--- config.mk ---
export PLATFORM = ihp-sg13g2
export DESIGN_NAME = spi_ram_ctrl
export DESIGN_NICKNAME = d
export VERILOG_FILES = /design/src/rtl/spi_ram_ctrl.sv
export SDC_FILE = /design/constraint.sdc
export NUM_CORES = 2
export LEC_CHECK = 0
export ABC_CLOCK_PERIOD_IN_PS = 1500
export BUFFER_PORTS_ARGS = -buffer_cell sg13g2_buf_2
export CAP_MARGIN = 30
export CORE_ASPECT_RATIO = 1.1
export CORE_MARGIN = 20
export CORE_UTILIZATION = 56
export CTS_BUF_LIST = sg13g2_buf_16
export DETAILED_ROUTE_END_ITERATION = 6
export GPL_TIMING_DRIVEN = 0
export MAX_ROUTING_LAYER = Metal4
export PLACE_DENSITY = 0.87
export SLEW_MARGIN = 10
export SYNTH_ARGS = -nofsm -noshare
export SYNTH_HDL_FRONTEND = slang
export SYNTH_SLANG_ARGS = --single-unit
--- constraint.sdc ---
create_clock -name clk -period 1.5 [get_ports clk]
set_input_delay 0.075 -clock clk [delete_from_list [all_inputs] [get_ports clk]]
set_output_delay 0.075 -clock clk [all_outputs]
set_load 0.01 [all_outputs]
--- src/rtl/spi_ram_ctrl.sv ---
// RAM controller behind the SPI slave: decodes 10-bit command words, writes RAM,
// and returns read bytes on tx_data with tx_valid held for TX_HOLD cycles.
module spi_ram_ctrl #(
    parameter int unsigned MEM_DEPTH = 256,
    parameter int unsigned ADDR_SIZE = 8,
    parameter int unsigned TX_HOLD   = 10,
    parameter int unsigned AUTO_INC  = 0
) (
    input  logic       clk,
    input  logic       rst_n,
    input  logic [9:0] rx_data,
    input  logic       rx_valid,
    output logic [7:0] tx_data,
    output logic       tx_valid,
    output logic       cmd_drop
);

    localparam int unsigned         CNT_W     = (TX_HOLD > 1) ? $clog2(TX_HOLD) : 1;
    localparam logic [ADDR_SIZE:0]  DEPTH     = (ADDR_SIZE + 1)'(MEM_DEPTH);
    localparam logic [ADDR_SIZE:0]  LAST      = (ADDR_SIZE + 1)'(MEM_DEPTH - 1);
    localparam logic [CNT_W-1:0]    HOLD_LOAD = CNT_W'(TX_HOLD - 1);

    typedef enum logic [1:0] {
        S_IDLE,
        S_READ,
        S_HOLD
    } state_t;

    state_t                 r_state;
    logic                   r_rx_valid_q;
    logic [ADDR_SIZE-1:0]   r_wr_addr;
    logic [ADDR_SIZE-1:0]   r_rd_addr;
    logic [CNT_W-1:0]       r_cnt;
    logic [7:0]             r_mem [MEM_DEPTH];

    logic                   w_edge;
    logic [1:0]             w_cmd;
    logic                   w_wr_in_range;
    logic                   w_rd_in_range;
    logic [ADDR_SIZE-1:0]   w_wr_next;
    logic [ADDR_SIZE-1:0]   w_rd_next;
    logic [7:0]             w_rd_word;
    logic                   w_mem_we;

    always_comb begin
        w_edge        = rx_valid & ~r_rx_valid_q;
        w_cmd         = rx_data[9:8];
        w_wr_in_range = {1'b0, r_wr_addr} < DEPTH;
        w_rd_in_range = {1'b0, r_rd_addr} < DEPTH;
        w_wr_next     = ({1'b0, r_wr_addr} >= LAST) ? '0 : r_wr_addr + ADDR_SIZE'(1);
        w_rd_next     = ({1'b0, r_rd_addr} >= LAST) ? '0 : r_rd_addr + ADDR_SIZE'(1);
        w_rd_word     = w_rd_in_range ? r_mem[r_rd_addr] : '0;
        w_mem_we      = (r_state == S_IDLE) && w_edge && (w_cmd == 2'b01) && w_wr_in_range;
    end

    // RAM has no reset so its contents survive rst_n.
    always_ff @(posedge clk) begin
        if (w_mem_we) begin
            r_mem[r_wr_addr] <= rx_data[7:0];
        end
    end

    always_ff @(posedge clk or negedge rst_n) begin
        if (!rst_n) begin
            r_state      <= S_IDLE;
            r_rx_valid_q <= 1'b0;
            r_wr_addr    <= '0;
            r_rd_addr    <= '0;
            r_cnt        <= '0;
            tx_data      <= '0;
            tx_valid     <= 1'b0;
            cmd_drop     <= 1'b0;
        end else begin
            r_rx_valid_q <= rx_valid;
            cmd_drop     <= 1'b0;
            case (r_state)
                S_IDLE: begin
                    if (w_edge) begin
                        case (w_cmd)
                            2'b00: r_wr_addr <= rx_data[ADDR_SIZE-1:0];
                            2'b01: begin
                                if (AUTO_INC != 0) begin
                                    r_wr_addr <= w_wr_next;
                                end
                            end
                            2'b10: r_rd_addr <= rx_data[ADDR_SIZE-1:0];
                            default: r_state <= S_READ;
                        endcase
                    end
                end
                S_READ: begin
                    if (w_edge) begin
                        cmd_drop <= 1'b1;
                    end
                    tx_data  <= w_rd_word;
                    tx_valid <= 1'b1;
                    r_cnt    <= HOLD_LOAD;
                    if (AUTO_INC != 0) begin
                        r_rd_addr <= w_rd_next;
                    end
                    r_state  <= S_HOLD;
                end
                S_HOLD: begin
                    // An edge on the final hold cycle is still a busy drop.
                    if (w_edge) begin
                        cmd_drop <= 1'b1;
                    end
                    if (r_cnt == '0) begin
                        tx_valid <= 1'b0;
                        r_state  <= S_IDLE;
                    end else begin
                        r_cnt <= r_cnt - CNT_W'(1);
                    end
                end
                default: r_state <= S_IDLE;
            endcase
        end
    end

endmodule

# == Yosys cells after proc, flatten, opt, wreduce, memory -nomap -nowiden ==
# Memory sizes are Yosys's and may differ from the RTL's. A register that Yosys moved wholly into a read port is not among the register bits.
# Cells that the tools add are included.
# totals
mem_bits_ro,0
memories,1
latch_bits,0
output_inout_bits,10
reg_bits,25
elab_cells,45
ramBits,2048
# classes
muxes,12
div_mod_pow,0
n_mul,0
n_reduce_logical,14
n_bitwise,2
add_sub_neg,1
order_cmp,0
eq_ne,8
shift,0
# mem_list
memory,depth,word_bits,rd,rd_ports_with_merged_regs,write_ports,line_no,rtl
r_mem,256,8,1,1,1,34,logic [7:0] r_mem [MEM_DEPTH];
# ops
operator,count
AND reduction 3 bit,3
inequality test 2 bit (second input constant),4
case mux 4 bit (2 select lines),1
2-to-1 mux 2 bit,3
case mux 2 bit (3 select lines),1
2-to-1 mux 1 bit,5
== test 2 x 1 -> 1 bit (second input constant),2
== test 2 bit (second input constant),2
zero test 2 bit,2
zero test 4 bit,1
2-to-1 mux 4 bit,1
AND reduction 2 bit,2
subtractor 4 x 1 -> 4 bit (second input constant),1
OR reduction 3 bit,1
logical AND 1 bit,2
case mux 1 bit (2 select lines),1
nonzero test 2 bit,1
OR reduction 2 bit,1
AND 1 bit,1
zero test 1 bit,1
inverter 1 bit,1

# == Depth between registers and ports, before layout ==
# logic_depth
ltp_word,6
ltp_mapped,12
mapped_depth_nobuf,8

# == Worst setup path after synthesis ==
# Ideal clock, no wire load.
# synth_timing
path_type,register to register
startpoint,reg r_rd_addr[2]
endpoint,"reg tx_data[3], read port of r_mem"
period_less_slack_ns,1.592
required_ns,1.374
setup_slack_ns,-0.092
path_stages_with_launch,10
arrival_ns,1.466
path_buffers,4
cell_sequence,dfrbpq_1 buf_8 buf_8 buf_4 buf_2 mux4_1 mux4_1 mux4_1 a22oi_1 o21ai_1
# synth_rtl
element,line_no,rtl
start: declaration,32,logic [ADDR_SIZE-1:0] r_rd_addr;
start signal: assignment,86,2'b10: r_rd_addr <= rx_data[ADDR_SIZE-1:0];
start signal: assignment,99,r_rd_addr <= w_rd_next;
end: declaration,13,"output logic [7:0] tx_data,"

==> results by group <==
Outcome
  – Outcome: complete, but fails checks
  – Failing checks: design-rule violations, max-fanout violations, negative setup slack

Timing
  – Hold_ws: 161 ps
  – PnR worst setup slack: -1470 ps
  – Final period util: 1.98
  – Pins over their fanout limit: 2
  – Worst-margin pin slew: 1030 ps
  – Final max-slew violation count: 0
  – Period minus WS final: 2970 ps
  – Relative slew slack: 0.588
  – Hold Vio Cnt, Final: 0
  – Max Clk Rate: 337 MHz
  – RSZ-0062 raised after global routing: true
  – Setup Skew: 80.0 ps
  – Setup-failing EPs final: 2,075
  – Fin Setup TNS: -1,615,320 ps

Setup path
  – Buf/Inv on CP: 10
  – Type of the worst setup path: reg -> reg
  – Slowest CP cell: a22oi_1
  – Worst path max stage delay: 650 ps
  – Worst Setup Start Kind: flop
  – Worst Path Required: 1890 ps
  – Delay-heaviest family, CP: compound AO/OA/AOI/OAI gates
  – CP Capture Type: flop
  – Critical path cell sequence: buf_8 > buf_16 > inv_1 > buf_8 > buf_16 > buf_16 > buf_16 > buf_16 > buf_8 > buf_16 > mux4_1 > a22oi_1 > o21ai_1 > o21ai_1 > nand3_1
  – Critical path arrival: 3360 ps
  – Crit-path most repeated cell: buf_16
  – Max FO, Critical Path: 8

Drt
  – Metal3 routed WL: 306 mm
  – # DRC: 2,541
  – DR vias/cell: 8.97
  – Via count: 88,300
  – DRT Wirelength: 757 mm
  – Initial DRC count: 18,800
  – DRT antenna net count: 0
  – Metal4 routed WL: 173 mm
  – Metal2 wire length: 278 mm
  – Wirelength per Cell: 76.9 um
  – TritonRoute pass-1 iters: 7

Pwr
  – Peak VDD IR: 14.1 mV
  – LEAKAGE: 7910 nW
  – Pwr Total: 198 mW
  – Pwr/cell area: 852 nW/um2

Global routing
  – Largest net degree at the start of global routing: 17
  – First-pass GRT wire length: 848 mm
  – Overall Global Routing Usage: 0.306
  – Initial antenna violation count: 5
  – Grt ovf: 0
  – Vias in the first global route: 71,800

Cells and area
  – Most common cell after layout, fill and taps aside: mux2_1
  – Nets@finish: 9,840
  – Most frequent cells in the layout: 2,107 x mux2_1, 2,078 x dfrbpq_1, 2,048 x tiehi, 751 x buf_1, 622 x buf_16
  – Fillers: 9,733
  – Layout Utilization: 0.733
  – Share of layout cells above drive strength 1: 0.163
  – Non-filler cells, final: 9,847
  – Post-route design area: 233,000 um2
  – Area growth from synthesis to layout: 30.1%

Logic synthesis
  – Post-synth design cell area: 179,000 um2
  – Syn_area_per_cell: 27.6 um2
  – Post-synthesis simple-gate area fraction: 0.0315
  – Instance count of the mapped netlist: 6,488
  – Yosys top cell area share: 0.570
  – Main combinational cell family by area after synthesis: multiplexers
  – Main synth FF type: dfrbpq_1
  – Post-synthesis compound-gate area fraction: 0.0155
  – Synth Register Bits: 2,081
  – Mux contribution to synthesized area: 0.331
  – Synth top area cells: dfrbpq_1 57%, mux2_1 21%, mux4_1 12%, buf_4 2.1%, buf_1 1.2%
  – Cell taking the most area after synthesis: dfrbpq_1
  – Synth warn: 1
  – Sequential fraction of the synthesis area: 0.570
  – XOR/XNOR Fraction of Synth Area: 0
  – Distinct cells, synth: 35

Job
  – MaxCap Viol Count: 0

Clocking
  – Clock buffer depth: 4
  – Root Driver: buf_16
  – Clock Pin Slew Worst Setup and Hold Paths: 30 ps
  – Clock Latency Late Sink: 550 ps
  – H-Tree Depth: 6
  – Num CTS Buffers: 342
  – TritonCTS clock tree: built
  – CTS sink cnt: 2,081

Place
  – Placed cell area: 198,000 um2
  – DP HPWL: 454 mm
  – IO Port Bufs: 13
  – Worst slack, placed: -3790 ps
  – Gpl congestion: 0.804
  – Placed Instances: 9,019

Floorplan
  – IO Count: 23
  – Die Y: 633 um
  – Core area: 318,000 um2
  – Die Width: 579 um
  – Tap cells: 0
  – Die area: 366,000 um2
  – Row cnt: 156
  – Initial Util: 0.564

Worst hold path
  – Worst hold path type: in -> reg
==> report_power, final <==
| part | switching, mW | internal [mW] | total, mW |
|---|---|---|---|
| sequential | 1.05 | 77.7 | 78.8 |
| combinational | 35.8 | 29.4 | 65.2 |
| clock | 19.6 | 34.8 | 54.4 |
==> cells by family after synthesis <==
family | count (synthesis)
multiplexers | 2661
flip-flops | 2081
buffers and inverters | 808
AND/OR/NAND/NOR | 669
AO/OA/AOI/OAI | 268
other | 1
==> worst min-delay path, cell delays in order <==
cell and delay [ps]:
buf_4 70, dlygate4sd3_1 400, and2_1 100
==> worst paths after layout <==
path	slack (ps)	end	cells after the start	start
max	-1470	tx_data[1]	15	r_rd_addr[3]
min	160	r_state[0]	3	rx_data[9]
max reg2reg	-1470	tx_data[1]	15	r_rd_addr[3]
min reg2reg	310	r_mem[108][7]	1	r_mem[108][7]
max in group asynchronous	260	tx_data[7]	5	rst_n
min in group asynchronous	470	r_wr_addr[4]	3	rst_n
==> Yosys cell counts, types with 24 or more instances <==
cell type / count
a21oi_1: 47
and2_1: 36
nor3_1: 24
nand3_1: 45
nand2_1: 208
a221oi_1: 36
mux4_1: 547
nand2_2: 51
buf_1: 293
o21ai_1: 119
nor2_1: 138
mux2_1: 2114
buf_4: 263
buf_2: 153
buf_8: 76
dfrbpq_1: 2081
a22oi_1: 51
nand2b_1: 99
==> flip-flops by register name, indices dropped and copies added, names as in the netlist <==
| register | flops |
|---|---|
| cmd_drop | 1 |
| r_state | 2 |
| r_rd_addr | 8 |
| tx_data | 8 |
| r_rx_valid_q | 1 |
| r_mem | 2048 |
| r_cnt | 4 |
| r_wr_addr | 8 |
| tx_valid | 1 |
==> final cells by class <==
class,count,area (um2),area share
flip-flops and latches,2081,102000,0.438
multi-input cells,3598,68400,0.294
repair buffers,959,17000,0.0728
clock buffers,358,16200,0.0697
tie cells,2048,14900,0.0638
plain buffers,778,14300,0.0613
inverters,19,103,0.000444
diodes,5,27.2,0.000117
clock inverters,1,5.44,0.0000234
==> what timing repair did <==
action                     in CTS  in global routing
setup endpoints to repair    2062               2073
pin swaps                      55                 59
setup buffers                 211                259
hold endpoints to repair       14                 21
hold buffers                    7                  8
resized for setup             972                613
==> metal layers <==
| metal | share of wire | GRT usage |
|---|---|---|
| Metal5 | 0 | - |
| Metal4 | 0.23 | 0.0950 |
| Metal3 | 0.40 | 0.336 |
| Metal2 | 0.37 | 0.480 |
Note: power is estimated with default switching activity, not from simulation.
